$ cat src/rtl/fifo_burst_reader.sv
// fifo_burst_reader: read-side drain stage for sync_fifo.
//
// Pops words from the FIFO using its empty flag and captures the combinational
// dout in the same cycle as rd_en. The words are re-emitted on a valid/ready
// stream in bursts of BURST_LEN beats, with m_last on the final beat. If the
// FIFO stays empty for TIMEOUT cycles, a partial burst is closed so trailing
// words never stall.
//
// Ports:
//   clk         clock
//   reset       synchronous, active-high reset
//   fifo_dout   FIFO read data, valid only while fifo_rd_en=1
//   fifo_empty  FIFO empty flag
//   fifo_rd_en  FIFO pop strobe (combinational, depends on m_ready)
//   m_data      stream data (registered)
//   m_valid     stream valid (registered)
//   m_last      last beat of burst (registered)
//   m_ready     downstream accept
//   burst_cnt   bursts completed (beats accepted with m_last), wraps at 2^16
module fifo_burst_reader #(
  parameter int unsigned DATA_WIDTH = 8,
  parameter int unsigned BURST_LEN  = 4,
  parameter int unsigned TIMEOUT    = 16
) (
  input  logic                  clk,
  input  logic                  reset,
  input  logic [DATA_WIDTH-1:0] fifo_dout,
  input  logic                  fifo_empty,
  output logic                  fifo_rd_en,
  output logic [DATA_WIDTH-1:0] m_data,
  output logic                  m_valid,
  output logic                  m_last,
  input  logic                  m_ready,
  output logic [15:0]           burst_cnt
);

  localparam int unsigned PosW  = (BURST_LEN > 1) ? $clog2(BURST_LEN) : 1;
  localparam int unsigned IdleW = (TIMEOUT > 1) ? $clog2(TIMEOUT) : 1;
  localparam logic [PosW-1:0]  PosLast = PosW'(BURST_LEN - 1);
  localparam logic [IdleW-1:0] IdleMax = IdleW'(TIMEOUT - 1);

  // HOLD stage
  logic                  hold_vld_q, hold_vld_d;
  logic [DATA_WIDTH-1:0] hold_data_q, hold_data_d;
  logic [PosW-1:0]       hold_idx_q, hold_idx_d;
  // OUT stage
  logic                  m_valid_q, m_valid_d;
  logic [DATA_WIDTH-1:0] m_data_q, m_data_d;
  logic                  m_last_q, m_last_d;
  // Bookkeeping
  logic [PosW-1:0]       burst_pos_q, burst_pos_d;
  logic [IdleW-1:0]      idle_cnt_q, idle_cnt_d;
  logic [15:0]           burst_cnt_q, burst_cnt_d;

  logic out_free;
  logic hold_closed;
  logic pop;
  logic xfer_closed;
  logic xfer_pop;
  logic xfer_flush;
  logic xfer;

  always_comb begin
    out_free    = !m_valid_q || m_ready;
    hold_closed = (hold_idx_q == PosLast);
    // A full HOLD can only accept a new word if it drains into OUT this cycle,
    // which is why m_ready reaches fifo_rd_en combinationally.
    pop         = !reset && !fifo_empty && (!hold_vld_q || out_free);

    xfer_closed = hold_vld_q && out_free && hold_closed;
    xfer_pop    = hold_vld_q && out_free && !hold_closed && pop;
    // A pop always wins over the flush; pop implies !fifo_empty anyway.
    xfer_flush  = hold_vld_q && out_free && !hold_closed && !pop && fifo_empty &&
                  (idle_cnt_q == IdleMax);
    xfer        = xfer_closed || xfer_pop || xfer_flush;
  end

  always_comb begin
    hold_vld_d  = hold_vld_q;
    hold_data_d = hold_data_q;
    hold_idx_d  = hold_idx_q;
    burst_pos_d = burst_pos_q;
    idle_cnt_d  = '0;
    m_valid_d   = m_valid_q;
    m_data_d    = m_data_q;
    m_last_d    = m_last_q;
    burst_cnt_d = burst_cnt_q;

    if (pop) begin
      hold_vld_d  = 1'b1;
      hold_data_d = fifo_dout;
      hold_idx_d  = burst_pos_q;
      burst_pos_d = (burst_pos_q == PosLast) ? '0 : burst_pos_q + 1'b1;
    end else if (xfer) begin
      hold_vld_d = 1'b0;
    end

    // Flush never coincides with a pop, so the restart cannot race the advance.
    if (xfer_flush) begin
      burst_pos_d = '0;
    end

    // Only an open word waiting on an empty FIFO ages toward the timeout.
    if (hold_vld_q && !hold_closed && fifo_empty) begin
      idle_cnt_d = (idle_cnt_q == IdleMax) ? idle_cnt_q : idle_cnt_q + 1'b1;
    end

    if (xfer) begin
      m_valid_d = 1'b1;
      m_data_d  = hold_data_q;
      m_last_d  = xfer_closed || xfer_flush;
    end else if (m_ready) begin
      m_valid_d = 1'b0;
    end

    if (m_valid_q && m_ready && m_last_q) begin
      burst_cnt_d = burst_cnt_q + 16'd1;
    end
  end

  always_ff @(posedge clk) begin
    if (reset) begin
      hold_vld_q  <= 1'b0;
      hold_data_q <= '0;
      hold_idx_q  <= '0;
      burst_pos_q <= '0;
      idle_cnt_q  <= '0;
      m_valid_q   <= 1'b0;
      m_data_q    <= '0;
      m_last_q    <= 1'b0;
      burst_cnt_q <= '0;
    end else begin
      hold_vld_q  <= hold_vld_d;
      hold_data_q <= hold_data_d;
      hold_idx_q  <= hold_idx_d;
      burst_pos_q <= burst_pos_d;
      idle_cnt_q  <= idle_cnt_d;
      m_valid_q   <= m_valid_d;
      m_data_q    <= m_data_d;
      m_last_q    <= m_last_d;
      burst_cnt_q <= burst_cnt_d;
    end
  end

  assign fifo_rd_en = pop;
  assign m_valid    = m_valid_q;
  assign m_data     = m_data_q;
  assign m_last     = m_last_q;
  assign burst_cnt  = burst_cnt_q;

endmodule

$ cat config.mk
export PLATFORM = ihp-sg13g2
export DESIGN_NAME = fifo_burst_reader
export DESIGN_NICKNAME = d
export VERILOG_FILES = /design/src/rtl/fifo_burst_reader.sv
export SDC_FILE = /design/constraint.sdc
export NUM_CORES = 1
export LEC_CHECK = 0
export ABC_AREA = 1
export BUFFER_PORTS_ARGS = -buffer_cell sg13g2_buf_2
export CAP_MARGIN = 30
export CORE_UTILIZATION = 53
export CTS_CLUSTER_SIZE = 5
export DETAILED_ROUTE_END_ITERATION = 10
export PLACE_DENSITY = 0.79
export SYNTH_ARGS = -nofsm -noshare
export SYNTH_HDL_FRONTEND = slang
export SYNTH_SLANG_ARGS = --single-unit
$ cat constraint.sdc
create_clock -name clk -period 3.44 [get_ports clk]
set_input_delay 0 -clock clk [delete_from_list [all_inputs] [get_ports clk]]
set_output_delay 0 -clock clk [all_outputs]
set_load 0.03 [all_outputs]
==> results.toml, run 1 <==
[finish]
area_growth_pct = 27.67
final_nets = 335
layout-drive-gt1-share_pct = 17.48
multi_input_area_sq_um = 1150
nFillCells = 327
final_util_pct = 70.08
antenna_cells = 0
fin_cells = 326
regArea_sq_um = 2107

[critical_path]
worstPathMaxFanout = 5
worst_ep_arrival_time_ns = 1.61
required_ns = 3.56
criticalPathCategory = "reg2reg"
cp-start-kind = "flop"
cp-end-kind = "flop"

[detailed_routing]
firstDrtPassIters = 4
drc_errors = 0
drt-initial-drc-count = 53
via_count = 1599
routedWlPerCell_um = 17.90
ant_nets = 0
routed_wl_mm = 5.834
viasPerCell = 4.905

[global_routing]
grt_first_pass_wirelength_mm = 9.309
grt_pass1_vias = 1561
grt_util_all_layers_pct = 6.308
grt_max_degree = 9
overflow = 0
antenna_found_initial = 0

[clock_tree]
cts_buffers = 9
holdBufCountCts = 10
tritoncts = "built"
cts_resized = 0
root_buffer = "buf_4"
postCtsSetupRepairBufs = 0
clk_path_buf_depth = 2
clkSlewWorstSetupHoldPaths_ns = 0.05
clock_latency_ns = 0.23
cts_htree_levels = 3
cts.sinks = 43

[floorplanning]
die-width_um = 116.7
rows = 21
die_h_um = 116.7
ios = 39
dieArea_sq_um = 13610
coreArea_sq_um = 6439
tap_cells = 0
start_util_pct = 54.89

[timing]
fmax_mhz = 669.8
rsz0062_at_grt = "no"
setup_viol = 0
slew-limit-headroom_pct = 91.29
period_share_pct = 43.40
slew_viol_final = 0
hold_slack_ns = 0.008342
min_period_ns = 1.493
fin_tns_setup_ns = 0
hold_viol = 0
drv_fanout = 0
finClkSkew_ns = 0.006280
setup_ws_ns = 1.947
tightest_slew_ns = 0.2183

[yosys]
netlist.area_leader.share_pct = 59.60
synth.distinct_cells = 21
yosysSeqAreaShare_pct = 59.60
yosysTopAreaCell = "dfrbpq_1"
avgSynthCellArea_sq_um = 15.99
yosysWarningCount = 1
netlist_area_sq_um = 3534
synth-seq-cells = 43
synth_cells = 221
synthTopCellsByArea = "dfrbpq_1 60%, inv_1 6.0%, a21oi_1 5.6%"

[placement]
port_buffers = 38
post-place-cells = 302
pre_cts_slack_ns = 1.948
place_hpwl_mm = 4.231
routabilityCongestion = 0.4577

[pwr]
powerDensity_nw_per_um2 = 213.9
p_leak_nw = 138.3
ir_drop_v = 0.002405

[worst_hold_path]
hold_class = "in2reg"

[outcome]
status = "finished clean"

[run]
maxCapViolCount = 0
## through the flow
| stage | total power [mW] | instance area, sq um |
|---|---|---|
| 6_report | 0.9654 | 4512 |
| 5_1_grt | 0.9936 | 4512 |
| 4_1_cts | 0.9687 | 4512 |
| 3_5_place_dp | 0.7515 | 4191 |
| 3_3_place_gp | 0.7502 | 4191 |
| 2_1_floorplan | 0.7355 | 3839 |
## area by class of cell
class | instances | share of cell area (%)
Timing Repair Buffer | 56 | 12.55
Sequential cell | 43 | 46.68
Inverter | 40 | 4.865
Clock inverter | 5 | 0.6031
Clock buffer | 9 | 2.895
Multi-Input combinational cell | 130 | 25.49
Tie cell | 43 | 6.916
## synth_stat cells (all sizes together)
cell type / number
dfrbpq: 43
inv: 40
nor2: 28
a21oi: 22
nor3: 22
nand2: 21
o21ai: 18
buf: 7
nand3: 5
nand4: 5
nor2b: 5
nand2b: 2
and2: 1
tiehi: 1
xnor2: 1
## layer usage
layer	share of wire, %	vias to the layer above	wire length, um	track usage (%)
Metal1	-	906	-	-
Metal2	61	662	3546	18.27
Metal3	37	31	2144	8.290
Metal4	2.5	0	143	0.07015
Metal5	0	-	0	0
## critical path, stage by stage (launching register included)
cell and delay, ns:
dfrbpq_1 0.22, nand2_2 0.07, nor2_2 0.11, nand4_1 0.22, nor3_2 0.17, nand4_1 0.20
nor3_2 0.18, nand2_2 0.09, nand2b_2 0.04, nor2b_2 0.09
## state kept, by name, summed over array words and instances, names as in the netlist
signal       flops
burst_cnt       16
hold_data_q      8
m_data           8
idle_cnt_q       4
burst_pos_q      2
hold_idx_q       2
hold_vld_q       1
m_last           1
m_valid          1
## logic make-up (layout without fill, tap and decap cells)
| logic type | Yosys count | in the layout | synth area share (%) |
|---|---|---|---|
| flops | 43 | 43 | 59.60 |
| buf+inv | 47 | 110 | 7.649 |
| simple gates | 89 | 89 | 21.87 |
| other cells | 1 | 43 | 0.2053 |
| compound gates | 40 | 40 | 10.27 |
| xor+xnor | 1 | 1 | 0.4107 |
## where the power goes
group          switching [mW]  total, mW  internal [mW]
Clock                   0.114      0.215          0.100
Combinational          0.0320     0.0525         0.0205
Sequential            0.00544      0.698          0.693
## path summary, 6_finish.rpt
path	slack, ns	endpoint	from	cells past startpoint
min reg2reg	0.29	m_data[5]	m_data[5]	2
min	0.008	idle_cnt_q[2]	fifo_empty	3
max	1.95	burst_cnt[15]	m_valid	9
max reg2reg	1.95	burst_cnt[15]	m_valid	9
## layout by cell type (no fill, tap or decap), drive strengths merged
cell type / n
inv: 45
dfrbpq: 43
nand4: 5
xnor2: 1
tiehi: 43
dlygate4sd3: 10
a21oi: 22
nor2b: 5
and2: 1
nor3: 22
nand2: 21
buf: 55
nand2b: 2
nand3: 5
o21ai: 18
nor2: 28
Power figures use the tool's default switching activity.
==> run 2, diff against run 1 <==
==> constraint.sdc (replaced) <==
create_clock -name clk -period 1.55 [get_ports clk]
set_input_delay 0 -clock clk [delete_from_list [all_inputs] [get_ports clk]]
set_output_delay 0 -clock clk [all_outputs]
set_load 0.03 [all_outputs]
==> run 2 against run 1 <==
Worst hold slack better by 0.0086 ns. Setup slack got worse by 1.9 ns. Critical path depth grew 6. Fmax increased by 0.55%. Via count up 3.9%. Routed wire length grew 3.7%. Critical endpoint is now burst_cnt[6]. Largest power group unchanged.
==> results.toml, run 2 (same netlist as run 1, synthesis figures left out) <==
[pwr]
p_leak_nw = 131.5
ir_drop_v = 0.004811
powerDensity_nw_per_um2 = 460.3

[finish]
regArea_sq_um = 2112
area_growth_pct = 31.16
multi_input_area_sq_um = 1150
antenna_cells = 0
layout-drive-gt1-share_pct = 18.08
nFillCells = 326
largest_reg_flops = 16
final_nets = 352
final_util_pct = 71.99
final_cell_mix = "43 x inv_1, 43 x tiehi, 40 x dfrbpq_1, 39 x buf_2, 27 x nor2_1"

[critical_path]
cp_num_buf_inv = 10
cp_top_family = "buffers and inverters"
required_ns = 1.64
cpMaxStageDelayCell = "dfrbpq_2"
worst_ep_arrival_time_ns = 1.58
worstPathMaxFanout = 3
cpPeakStageDelay_ns = 0.20
crit_chain = "nand2_2 -> nor3_2 -> nand4_1 -> buf_2 -> buf_1 -> buf_1 -> buf_1 -> buf_1 -> buf_1 -> buf_1 -> buf_1 -> buf_1 -> inv_1 -> nor2_1 -> nor3_1"
criticalPathCategory = "reg2reg"
cp-start-kind = "flop"
cp-end-kind = "flop"
crit_path_frequent_cell = "buf_1"
r2r_slack_ns = 0.07

[timing]
rsz0062_at_grt = "yes"
tightest_slew_ns = 0.2179
slew-limit-headroom_pct = 91.31
drv_fanout = 0
period_share_pct = 95.80
fin_tns_setup_ns = 0
setup_viol = 0
min_period_ns = 1.485
setup_ws_ns = 0.06512
fmax_mhz = 673.5
hold_viol = 0
finClkSkew_ns = 0.005598
slew_viol_final = 0

[global_routing]
grt_pass1_vias = 1584
antenna_found_initial = 0
overflow = 0
grt_first_pass_wirelength_mm = 8.964
grt_max_degree = 9
grt_util_all_layers_pct = 5.934

[detailed_routing]
drt-initial-drc-count = 43
wl_metal2_mm = 3.690
via_count = 1661
top_layer = "Metal4"
route.metal3.wl_mm = 2.185
viasPerCell = 4.843
drc_errors = 0
firstDrtPassIters = 5
wl_metal4_um = 175
ant_nets = 0
routedWlPerCell_um = 17.64
routed_wl_mm = 6.052

[placement]
routabilityCongestion = 0.4576
port_buffers = 38
place_hpwl_mm = 4.328
pre_cts_slack_ns = 0.08511

[floorplanning]
ios = 39
die_h_um = 116.7
rows = 21
start_util_pct = 54.89
tap_cells = 0
dieArea_sq_um = 13610
coreArea_sq_um = 6439
die-width_um = 116.7

[clock_tree]
cts_buffers = 9
cts_htree_levels = 3
tritoncts = "built"
root_buffer = "buf_4"
clkSlewWorstSetupHoldPaths_ns = 0.05
clock_latency_ns = 0.23
clk_path_buf_depth = 2
cts.sinks = 43

[worst_hold_path]
hold_class = "in2reg"

[run]
maxCapViolCount = 0

[outcome]
status = "finished clean"
==> run 2: cell types whose count changed in the layout (fill, tap and decap cells not counted) <==
cell           before  now
dfrbpq_2            0    3
buf_2              38   39
dfrbpq_1           43   40
dlygate4sd3_1      10    9
buf_1               8   25
inv_2               1    2
inv_1              44   43
==> run 2: final cells by class <==
type	instances	share of cell area [%]
repair buffers	73	14.72
inverters	40	4.775
tie cells	43	6.732
clock buffers	9	2.818
multi-input cells	130	24.81
flip-flops and latches	43	45.56
clock inverters	5	0.5871
==> run 2: worst min-delay path: stages <==
cell and delay [ns]:
buf_2 0.07, nand4_1 0.09, a21oi_1 0.05
==> run 2: timing repair <==
action | in CTS | in global routing
hold buffers | 9 | 0
resized for setup | 0 | 4
endpoints found under the setup margin | 0 | 3
endpoints found under the hold margin | 11 | 0
setup buffers | 0 | 17
==> run 2: worst paths after layout <==
check	from	to	depth (start not counted)
max reg2reg	burst_cnt[0]	burst_cnt[6]	15
min	fifo_empty	idle_cnt_q[3]	3
max	burst_cnt[0]	burst_cnt[6]	15
min reg2reg	m_data[7]	m_data[7]	2
==> run 2: report_power, final <==
part / internal (mW) / switching, mW
sequential: 1.54 / 0.0123
combinational: 0.0441 / 0.0714
clock: 0.223 / 0.245
total: 1.81 / 0.328
==> run 2: per-stage QoR <==
| step | power (mW) | std cells | hold slack, ns | cell area (sq um) |
|---|---|---|---|---|
| after floorplan | 1.632 | 263 | 0.09950 | 3839 |
| after global placement | 1.664 | 303 | 0.1598 | 4199 |
| after detailed placement | 1.668 | 303 | 0.1690 | 4199 |
| after CTS | 2.144 | 326 | 0.009296 | 4503 |
| after global routing | 2.203 | 343 | 0.007572 | 4636 |
| final | 2.134 | 343 | 0.01690 | 4636 |
==> run 2: per-layer routing <==
layer | track usage (%) | up-vias
Metal4 | 0 | 0
Metal2 | 17.22 | 690
Metal3 | 7.824 | 30
Metal5 | 0 | -
Metal1 | - | 941
==> run 3, diff against run 2 <==
--- a/config.mk
+++ b/config.mk
@@ -8,10 +8,11 @@
 export ABC_AREA = 1
 export BUFFER_PORTS_ARGS = -buffer_cell sg13g2_buf_2
 export CAP_MARGIN = 30
+export CORE_ASPECT_RATIO = 1.1
 export CORE_UTILIZATION = 53
 export CTS_CLUSTER_SIZE = 5
 export DETAILED_ROUTE_END_ITERATION = 10
-export PLACE_DENSITY = 0.79
+export PLACE_DENSITY = 0.78
 export SYNTH_ARGS = -nofsm -noshare
 export SYNTH_HDL_FRONTEND = slang
 export SYNTH_SLANG_ARGS = --single-unit
==> run 3 against run 2 <==
Power grew 0.21%. Critical endpoint is now burst_cnt[15]. Core utilization grew 1.2 points. Combinational power is essentially flat. Largest power group unchanged. Clock skew shrank 0.0013 ns. Highest routed layer unchanged. Setup slack lost 0.038 ns.
==> results.toml, run 3 (same netlist as run 1, synthesis figures left out) <==
[outcome]
status = "finished clean"

[clock_tree]
root_buffer = "buf_4"
cts.sinks = 43
clkSlewWorstSetupHoldPaths_ns = 0.05
clk_path_buf_depth = 2
clock_latency_ns = 0.22
tritoncts = "built"
cts_buffers = 9
cts_htree_levels = 3

[placement]
post-place-cells = 305
port_buffers = 38
routabilityCongestion = 0.4569
place_hpwl_mm = 4.523

[detailed_routing]
drc_errors = 0
routed_wl_mm = 6.208
firstDrtPassIters = 4
routedWlPerCell_um = 17.74
viasPerCell = 4.894
drt-initial-drc-count = 70
ant_nets = 0
via_count = 1713

[critical_path]
cpPeakStageDelay_ns = 0.20
r2r-start = "burst_cnt[0]"
criticalPathCategory = "reg2reg"
required_ns = 1.66
cp-start-kind = "flop"
cp_top_family = "simple AND/OR/NAND/NOR gates"
ff2ff_path_depth = 10
timing.rr.end = "burst_cnt[15]"
crit_cells = 10
cp_num_buf_inv = 1
worst_ep_arrival_time_ns = 1.63
cp-end-kind = "flop"
r2r_slack_ns = 0.03
crit_chain = "nand2_2 -> nor3_2 -> nand4_1 -> buf_2 -> nor3_2 -> nand4_1 -> nor3_2 -> nand2_2 -> nand2b_2 -> nor2b_2"
worstPathMaxFanout = 4
crit_path_frequent_cell = "nor3_2"
cpMaxStageDelayCell = "dfrbpq_2"

[finish]
final_common_cell = "inv_1"
final_cell_mix = "44 x inv_1, 43 x tiehi, 40 x dfrbpq_1, 40 x buf_2, 30 x buf_1"
fin_cells = 350
area_growth_pct = 33.16
largest_reg_flops = 16
final_nets = 359
multi_input_area_sq_um = 1161
antenna_cells = 0
final_util_pct = 73.24
regArea_sq_um = 2112
nFillCells = 313
layout-drive-gt1-share_pct = 18.29

[run]
maxCapViolCount = 0

[worst_hold_path]
worstHoldStart = "m_ready"
min_to = "m_valid"
hold_class = "in2reg"
holdPathStages = 4

[timing]
drv_fanout = 0
hold_slack_ns = 0.01149
hold_viol = 0
fmax_mhz = 656.8
slew-limit-headroom_pct = 86.51
slew_viol_final = 0
finClkSkew_ns = 0.004313
setup_viol = 0
tightest_slew_ns = 0.3383
period_share_pct = 98.22
rsz0062_at_grt = "yes"
min_period_ns = 1.522

[pwr]
ir_drop_v = 0.007392
power.total_mw = 2.138
p_leak_nw = 128.8
powerDensity_nw_per_um2 = 454.3

[global_routing]
overflow = 0
grt_max_degree = 9
grt_first_pass_wirelength_mm = 9.216
antenna_found_initial = 0
grt_util_all_layers_pct = 6.159
grt_pass1_vias = 1634

[floorplanning]
die_h_um = 120.7
die-width_um = 112.9
ios = 39
coreArea_sq_um = 6427
dieArea_sq_um = 13620
tap_cells = 0
rows = 22
start_util_pct = 55.00
run 3: metal layers:
| metal | vias up | global-route usage (%) | routed length [um] |
|---|---|---|---|
| Metal1 | 953 | - | - |
| Metal2 | 720 | 16.92 | 3765 |
| Metal3 | 40 | 8.678 | 2293 |
| Metal4 | 0 | 0.1073 | 149 |
| Metal5 | - | 0 | 0 |
run 3: cell type report:
| type | instances | area share, % |
|---|---|---|
| Clock inverter | 5 | 0.5783 |
| Clock buffer | 9 | 2.776 |
| Tie cell | 43 | 6.631 |
| Timing Repair Buffer | 80 | 15.81 |
| Multi-Input combinational cell | 130 | 24.67 |
| Inverter | 40 | 4.665 |
| Sequential cell | 43 | 44.87 |
run 3: per-stage QoR:
| stage | worst slack [ns] | setup TNS, ns | instance area (sq um) |
|---|---|---|---|
| after floorplan | 0.08174 | 0 | 3839 |
| after global placement | 0.1421 | 0 | 4215 |
| after detailed placement | 0.03364 | 0 | 4215 |
| after CTS | 0.01585 | 0 | 4536 |
| after global routing | -0.1003 | -0.3388 | 4707 |
| final | 0.02755 | 0 | 4707 |
run 3: worst register-to-register path, stage delays in order (launching register included):
cell	delay, ns
dfrbpq_2	0.20
nand2_2	0.07
nor3_2	0.13
nand4_1	0.14
buf_2	0.11
nor3_2	0.14
nand4_1	0.19
nor3_2	0.19
nand2_2	0.10
nand2b_2	0.04
nor2b_2	0.09
run 3: how the worst max path moves through the flow:
stage | startpoint | end | slack, ns
6_report | burst_cnt[0] | burst_cnt[15] | 0.03
5_1_grt | burst_cnt[0] | burst_cnt[14] | -0.10
4_1_cts | burst_cnt[1] | burst_cnt[15] | 0.02
3_5_place_dp | burst_cnt[1] | burst_cnt[15] | 0.03
3_3_place_gp | burst_cnt[0] | burst_cnt[15] | 0.14
2_1_floorplan | m_valid | m_data[6] | 0.08
run 3: power breakdown:
part / switching, mW / internal [mW] / total [mW]
clock network: 0.247 / 0.223 / 0.470
registers: 0.0125 / 1.54 / 1.55
logic: 0.0711 / 0.0464 / 0.118
total: 0.331 / 1.81 / 2.14
run 3: what timing repair did:
item / CTS / global route
endpoints found under the setup margin: 0 / 3
gates resized for setup: 0 / 5
setup buffers: 0 / 21
hold buffers: 10 / 0
hold endpoints to repair: 13 / 0
